===== config.mk =====
export PLATFORM = asap7
export DESIGN_NAME = fetch_ctrl
export DESIGN_NICKNAME = d
export VERILOG_FILES = /design/src/rtl/fetch_ctrl.sv
export SDC_FILE = /design/constraint.sdc
export NUM_CORES = 1
export LEC_CHECK = 0
export BUFFER_PORTS_ARGS = -buffer_cell BUFx2_ASAP7_75t_R
export CORE_MARGIN = 1
export CORE_UTILIZATION = 45
export CORNER = BC
export CTS_BUF_LIST = BUFx8_ASAP7_75t_R
export DETAILED_ROUTE_END_ITERATION = 7
export PLACE_DENSITY_LB_ADDON = 0.12
export SYNTH_ARGS = -nofsm -noshare
export SYNTH_HDL_FRONTEND = slang
export SYNTH_SLANG_ARGS = --single-unit

===== constraint.sdc =====
# times in ps, capacitances in fF
create_clock -name clk -period 650 [get_ports clk]
set_clock_uncertainty 5 [all_clocks]
set_input_delay 32.5 -clock clk [delete_from_list [all_inputs] [get_ports clk]]
set_output_delay 32.5 -clock clk [all_outputs]
set_load 2 [all_outputs]

===== src/rtl/fetch_ctrl.sv =====
// fetch_ctrl: fetch-PC sequencer feeding ID through a 2-entry queue that hides imem read latency
module fetch_ctrl #(
  parameter logic [31:0] RESET_PC = 32'h0000_0000,
  parameter int          IMEM_AW  = 10
) (
  input  logic               clk,
  input  logic               rst,
  output logic               imem_en,
  output logic [IMEM_AW-1:0] imem_addr,
  input  logic [31:0]        imem_q,
  output logic               id_valid,
  input  logic               id_ready,
  output logic [31:0]        id_inst,
  output logic [31:0]        id_pc,
  output logic [31:0]        id_pc4,
  input  logic               redirect,
  input  logic [31:0]        redirect_pc,
  input  logic               halt,
  output logic               misalign
);
  typedef enum logic [1:0] {BOOT, RUN, HALT} state_t;
  typedef struct packed {
    logic [31:0] pc;
    logic [31:0] pc4;
    logic [31:0] inst;
  } ent_t;
  state_t      state_q, state_d;
  logic [31:0] fpc_q, fpc_d, ipc_q;
  logic        inflight_q, misalign_q;
  logic [1:0]  cnt_q, cnt_d;
  ent_t        e0_q, e0_d, e1_q, e1_d, ent_new;
  logic        pop, enq, ok_redir, bad_redir;
  assign id_valid  = cnt_q != 2'd0;
  assign pop       = id_valid & id_ready;
  assign ok_redir  = redirect & (redirect_pc[1:0] == 2'b00);
  assign bad_redir = redirect & (|redirect_pc[1:0]);
  assign imem_en   = (state_q == RUN) & !redirect
                   & (({1'b0, cnt_q} + {2'b0, inflight_q} - {2'b0, pop}) < 3'd2);
  assign imem_addr = fpc_q[IMEM_AW+1:2];
  assign enq       = inflight_q & !redirect;
  assign ent_new   = {ipc_q, ipc_q + 32'd4, imem_q};
  assign id_inst   = e0_q.inst;
  assign id_pc     = e0_q.pc;
  assign id_pc4    = e0_q.pc4;
  assign misalign  = misalign_q;
  assign state_d = ok_redir ? RUN
                 : bad_redir ? HALT
                 : (state_q == BOOT) ? RUN
                 : ((state_q == RUN) & halt) ? HALT
                 : state_q;
  assign fpc_d = ok_redir ? redirect_pc : imem_en ? fpc_q + 32'd4 : fpc_q;
  // pop shifts first so returning data lands in the first free slot after it
  always_comb begin
    e0_d  = e0_q;
    e1_d  = e1_q;
    cnt_d = cnt_q;
    if (pop) begin
      e0_d  = e1_q;
      cnt_d = cnt_q - 2'd1;
    end
    if (enq) begin
      if (cnt_d == 2'd0) e0_d = ent_new;
      else e1_d = ent_new;
      cnt_d = cnt_d + 2'd1;
    end
    if (redirect) cnt_d = 2'd0;
  end
  always_ff @(posedge clk or negedge rst) begin
    if (!rst) begin
      state_q    <= BOOT;
      fpc_q      <= RESET_PC;
      ipc_q      <= '0;
      inflight_q <= 1'b0;
      misalign_q <= 1'b0;
      cnt_q      <= '0;
      e0_q       <= '0;
      e1_q       <= '0;
    end else begin
      state_q    <= state_d;
      fpc_q      <= fpc_d;
      ipc_q      <= fpc_q;
      inflight_q <= imem_en;
      misalign_q <= misalign_q | bad_redir;
      cnt_q      <= cnt_d;
      e0_q       <= e0_d;
      e1_q       <= e1_d;
    end
  end
endmodule


==> results of run 1 <==
-- cell families after synthesis --
group           count (synthesis)  synth area share (%)
compound gates                478                  25.7
buf+inv                       357                  10.1
flops                         251                  51.3
simple gates                  213                  10.7
xor+xnor                       26                  2.25
other cells                     1                0.0236
-- synthesized netlist by cell type, drive strengths merged, types with 5 or more instances --
cell,number
NAND2,8
AND3,56
AO32,5
XNOR2,24
OA211,94
DFFASRHQN,251
AOI21,7
INV,251
AND2,39
BUF,106
OR4,31
AO221,6
OAI21,23
OA21,47
OR5,8
OR3,37
OR2,18
AO21,283
NOR2,11
-- critical path, stage by stage (launching register included) --
cell and delay, ps:
DFFASRHQNx1 64, OAI21x1 14, BUFx3 58, NAND2x2 82, BUFx3 51, AND2x2 30, AO21x1 12
-- metal layers --
| metal | GRT usage (%) | share of wire, % | up-vias |
|---|---|---|---|
| M1 | - | - | 5248 |
| M2 | 25.8 | 38 | 8113 |
| M3 | 21.5 | 49 | 963 |
| M4 | 2.72 | 11 | 122 |
| M5 | 1.93 | 2.3 | 0 |
| M6 | 0 | 0 | 0 |
| M7 | 0 | 0 | - |
-- layout make-up --
cell class,instances,area (sq um)
Tap cell,148,4.32
Clock buffer,41,7.17
Fill cell,2228,177
Multi-Input combinational cell,717,71.9
Sequential cell,251,95.1
Tie cell,251,11.0
Clock inverter,15,0.758
Inverter,251,11.0
Timing Repair Buffer,354,26.0
-- worst max path at each step --
stage | endpoint | slack [ps] | cells past startpoint
after floorplan | fpc_q[31] | 425 | 5
final | e1_q[43] | 262 | 6
after CTS | id_inst[28] | 268 | 6
after detailed placement | e1_q[44] | 254 | 7
after global placement | e1_q[43] | 257 | 7
after global routing | id_inst[25] | 251 | 6
-- layout by cell type (no fill, tap or decap), types with 10 or more instances in the layout --
master       instances
BUFx2              346
AO21x1             283
INVx1              262
DFFASRHQNx1        251
TIEHIx1            251
OA211x2             94
AND3x1              56
OA21x2              47
BUFx8               41
AND2x2              39
OR3x1               35
OR4x1               28
XNOR2x2             23
OAI21x1             23
OR2x2               16
NOR2x1              10
-- stage by stage --
stage | utilization (%) | setup slack (ps) | hold WS, ps | cell area [sq um]
6_report | 56.2 | 262 | 4.02 | 227
3_3_place_gp | 51.2 | 257 | 31.7 | 207
5_1_grt | 56.2 | 251 | 0.00341 | 227
3_5_place_dp | 51.2 | 254 | 31.4 | 207
2_1_floorplan | - | 425 | 10.6 | 197
4_1_cts | 56.1 | 268 | 0.237 | 227
-- registers in the layout (all words and copies together), names as in the netlist, 2 cells and up --
name / count
cnt_q: 2
e1_q: 92
fpc_q: 30
id_inst: 32
id_pc: 30
id_pc4: 31
ipc_q: 30
state_q: 2
-- power breakdown --
part	internal, uW	total (uW)	switching, uW
Sequential	660	724	64.0
Combinational	425	759	334
Clock	289	504	215
==> impl_results.md, run 1 <==
* Clock Tree Root: BUFx8
* Post-synthesis sequential area ratio at 51.3%
* Hold path depth at 4
* Gpl congestion at between 0.5 and 0.6
* Worst-skew pair later-pin latency at 65 ps
* First-pass GRT wire length at 7000 um
* Cells after Synth at 1326
* TritonRoute pass-1 iters at 4
* Post-CTS Setup Inserts at 0
* Worst Hold End: fpc_q[20]
* Worst Path Required at 694 ps
* Yosys cell types at 38
* Final net count at just under 2000
* Endpoints failing hold at 0
* Cell Area, Synth at ~190 sq um
* M3 wire len at 2180 um
* Wire length on M2 at ~1700 um
* Reg2reg end: e1_q[43]
* Clock Pin Slew Worst Setup and Hold Paths at around 11 ps
* Worst Hold Class: in2reg
* H-Tree Depth at 1
* Die Span X at 22.3 um
* Inst Count DP at 1802
* Number of synthesized register bits at 251
* ANT nets after route at 0
* Via count at roughly 14000
* Period utilization at around three fifths
* Chip height at 22.3 um
* Setup violations, final at 0
* Final-report max-slew violation count at 0
* Startpoint class of the critical path: register
* Final std cells w/o fill at 2028
* WP data arrival at around 430 ps
* Avg Cell Area, Syn at ~0.14 sq um
* Drt drc at 0
* Reg2reg path depth at 6
* Core area at about 400 sq um
* WL/cell at 2.20 um
* WS Path Type: reg2reg
* Worst hold path startpoint: redirect_pc[20]
* Prevailing post-synth register cell: DFFASRHQNx1
* Vias in the first global route at 13200
* Largest net degree at the start of global routing at 109
* Fmax at between 2 and 3 GHz
* Final Power at 1990 uW
* CP max FO at 69
* Maxcap violations at 0
* Reg2reg setup slack at about 260 ps
* Post-DR vias/cell at just over 7
* Share of cells above drive strength 1 at 34.1%
* Worst Setup End Kind: register
* I/O Buffers at 177
* Power density cells at 8750 nW/um^2
* Crit path from: cnt_q[1]
* Synth top area cells: DFFASRHQNx1, AO21x1, INVx1
* Total grt overflow at 0
* Synth area leader: DFFASRHQNx1
* N_diodes at 0
* Synth top area share at 51.3%
* Critical R2R Launch: cnt_q[1]
* Worst slew pin tran at about 290 ps
* Synth Warn # at 1
* Peak supply drop at around 3.0 mV
* RSZ-0062 raised after global routing: no
* Initial core utilization at 45.9%
* CTS tree: done
* Starting DRC count in detailed routing at between 300 and 400
* CTS buffer count at 30
* I/O pins at 178
* Status: finished, final reports clean
* Area Growth Syn to Fin at 22.4%
* # resized after CTS at 0
* Sink Count at 251
* Die footprint at 498 sq um
* Gr usage total at 10.6%
* Crit path time final at 388 ps
* Sum Neg Setup Slack at 0 ps
* CTS Hold Buffers Added at 168
* Leak at between 0.1 and 0.15 uW
* M4 Wirelength at 479 um
* Post-synth ARST share at 100%
* Clock buffer depth at 3
* Final wirelength at approximately 4500 um
* HPWL after DPL at 2770 um
* Slew headroom at 10.4%
* # rows at 74
Note: power is estimated with default switching activity, not from simulation.
==> inputs of run 2 (changes only) <==
ABC_AREA = 1   (was default)
clock period = 340 ps   (was 650 ps; I/O delays follow)
==> run 2 against run 1 <==
  * Sequential cell count unchanged
  * Clock-buffer cell count is 5 lower
  * Critical endpoint is now id_inst[16]
  * Clock power grew 77%
  * Die area increased by 7.6%
==> impl_results.md, run 2 <==
* Final wirelength at 4800 um (+7.6%)
* Combinational Power Share at 39.3% (+1.1 points)
* CP max FO at 23 (-67%)
* Clock Pin Slew Worst Setup and Hold Paths at 12 ps (about the same)
* Avg Cell Area, Syn at 0.139 sq um (-0.37%)
* Slew headroom at 27.7% (+17 points)
* Startpoint class of the critical path: register
* Crit path time final at 286 ps (-102 ps)
* Via count at 15100 (+4.6%)
* TritonRoute pass-1 iters at 4 (unchanged)
* Reg2reg setup slack at 54 ps (-208 ps)
* CTS tree: done
* Post-DR vias/cell at 6.64 (-6.8%)
* Synth Warn # at 1 (unchanged)
* # resized after CTS at 0 (unchanged)
* Endpoints failing hold at 0 (unchanged)
* Top-count cell post-synth: DFFASRHQNx1
* WL/cell at 2.11 um (-4.2%)
* Synth top area cells: DFFASRHQNx1, NOR2x1, OAI21x1
* Peak supply drop at 7.60 mV (+150%)
* Setup violations, final at 0 (unchanged)
* Largest Register: e1_q
* M3 wire len at 2420 um (+11%)
* Synth area leader: DFFASRHQNx1
* Prevailing post-synth register cell: DFFASRHQNx1
* Gpl congestion at 0.573 (+4.4%)
* Cells after Synth at 1442 (+8.7%)
* WP data arrival at 330 ps (-102 ps)
* HPWL after DPL at 3280 um (+18%)
* CTS buffer count at 30 (unchanged)
* Clock buffer depth at 3 (unchanged)
* Synth top area share at 47.3% (-3.9 points)
* N_diodes at 0 (unchanged)
* ANT nets after route at 0 (unchanged)
* # rows at 78 (+5.4%)
* Post-synthesis sequential area ratio at 47.3% (-3.9 points)
* I/O Buffers at 177 (unchanged)
* RSZ-0062 raised after global routing: no
* Share of cells above drive strength 1 at 30.9% (-3.2 points)
* Maxcap violations at 0 (unchanged)
* Number of synthesized register bits at 251 (unchanged)
* Die Span X at 23.1 um (+3.7%)
* Max FFs per register at 92 (unchanged)
* Cell Area, Synth at 201 sq um (+8.3%)
* Leak at 0.124 uW (+20%)
* CTS Hold Buffers Added at 275 (+64%)
* Sink Count at 251 (unchanged)
* Wire length on M2 at 1860 um (+9.7%)
* Worst slew pin tran at 231 ps (-55.2 ps)
* Most common cell after layout, fill and taps aside: BUFx2
* Most frequent cells in the layout: BUFx2, DFFASRHQNx1, TIEHIx1, INVx1, NOR2x1
* Post-synth top cells: DFFASRHQNx1, INVx1, NOR2x1, OAI21x1, AO21x1
* Power density cells at 19700 nW/um^2 (+120%)
* Status: finished, final reports clean
* H-Tree Depth at 1 (unchanged)
* Post-CTS Setup Inserts at 0 (unchanged)
* Yosys cell types at 34 (-11%)
* Drt drc at 0 (unchanged)
* Core area at 445 sq um (+9.9%)
* First-pass GRT wire length at 7530 um (+7.6%)
* Chip height at 23.1 um (+3.7%)
* Fmax at 3.50 GHz (+36%)
* Clock Tree Root: BUFx8
* WHS at 6.27 ps (+2.25 ps)
* Clock power frac at 18.1% (-7.3 points)
* Final net count at 2174 (+13%)
* WS Path Type: reg2reg
* Flop pwr share at 42.6% (+6.2 points)
* Post-synth ARST share at 100% (unchanged)
* Internal at 3110 uW (+130%)
* Sum Neg Setup Slack at 0 ps (unchanged)
* I/O pins at 178 (unchanged)
* Initial core utilization at 45.2% (-0.65 points)
* Worst Setup End Kind: register
* Worst-skew pair later-pin latency at 65 ps (about the same)
* Die footprint at 535 sq um (+7.6%)
* Period utilization at 84.1% (+24 points)
* Gr usage total at 10.8% (+0.23 points)
* Vias in the first global route at 14200 (+7.9%)
* Total grt overflow at 0 (unchanged)
* Sw frac at 37.1% (+6.3 points)
* Largest net degree at the start of global routing at 67 (-39%)
* M4 Wirelength at 385 um (-20%)
* Worst Path Required at 384 ps (-310 ps)
* Area Growth Syn to Fin at 25.0%
* Worst Hold Class: in2reg
* P_sw at 1840 uW (+200%)
* Starting DRC count in detailed routing at 355 (-10%)
* Final-report max-slew violation count at 0 (unchanged)
[run 2: changes by cell type in the layout (fill, tap and decap cells not counted), moves of 23 or more]
| cell | previous run | this run |
|---|---|---|
| AO21x1 | 283 | 113 |
| INVx1 | 262 | 222 |
| BUFx2 | 346 | 452 |
| AOI21x1 | 7 | 111 |
| OA21x2 | 47 | 18 |
| NOR2x1 | 10 | 157 |
| OR3x1 | 35 | 8 |
| OAI21x1 | 23 | 115 |
| NAND2x1 | 4 | 109 |
| AND3x1 | 56 | 91 |
| OA211x2 | 94 | 21 |
| OR4x1 | 28 | 5 |
[run 2: through the flow]
step / setup WS, ps / power [uW] / cells / utilization, % / cell area, sq um
final: 53.9 / 4950 / 2278 / 56.6 / 251
after global routing: 45.7 / 5130 / 2278 / 56.6 / 251
after CTS: 59.9 / 4960 / 2277 / 56.5 / 251
after detailed placement: 68.9 / 3910 / 1953 / 50.4 / 224
after global placement: 69.4 / 3900 / 1953 / 50.4 / 224
after floorplan: 125 / 3450 / 1692 / - / 212
[run 2: worst max-delay path, stage by stage, from the launching register on]
cell	delay, ps
DFFASRHQNx1	58
NOR2x2	17
INVx2	9
NAND2x2	14
NOR2x2	17
INVx2	30
BUFx3	37
AND3x1	27
AOI21x1	7
BUFx2	19
OAI21x1	5
BUFx2	15
[run 2: cell families after synthesis]
group | count (synthesis) | share of synthesized area [%]
simple gates | 446 | 20.3
compound gates | 396 | 21.5
buf+inv | 323 | 8.96
flops | 251 | 47.3
xor+xnor | 25 | 1.99
other cells | 1 | 0.0217
[run 2: layer usage]
metal,global-route usage [%],share of wire (%),up-vias
M3,22.8,50,787
M4,1.94,8.0,147
M1,-,-,5665
M5,2.15,2.9,0
M2,26.0,39,8517
M7,0,0,-
M6,0,0,0
[run 2: path summary, 6_finish.rpt]
kind,start,to,depth (start not counted)
worst min register to register,id_pc[19],id_pc[19],1
worst max register to register,cnt_q[0],id_inst[16],11
min in group asynchronous,rst,e1_q[46],6
worst min-delay path,redirect_pc[9],fpc_q[9],7
max in group asynchronous,rst,e1_q[20],6
worst max-delay path,cnt_q[0],id_inst[16],11
[run 2: power by group through the flow]
stage | Combinational (uW) | Clock, uW | Sequential, uW
6_report | 1950 | 894 | 2110
5_1_grt | 2050 | 943 | 2140
4_1_cts | 1950 | 905 | 2110
3_5_place_dp | 1780 | 0 | 2130
3_3_place_gp | 1770 | 0 | 2130
2_1_floorplan | 1430 | 0 | 2020
[run 2: final cells by class]
class | instances | area [sq um]
clock inverter | 13 | 0.758
fill | 2397 | 193
tie | 251 | 11.0
sequential | 251 | 95.1
timing repair buffer | 481 | 35.9
inverter | 223 | 9.84
clock buffer | 36 | 6.30
multi-input combinational | 867 | 88.0
tap | 156 | 4.55
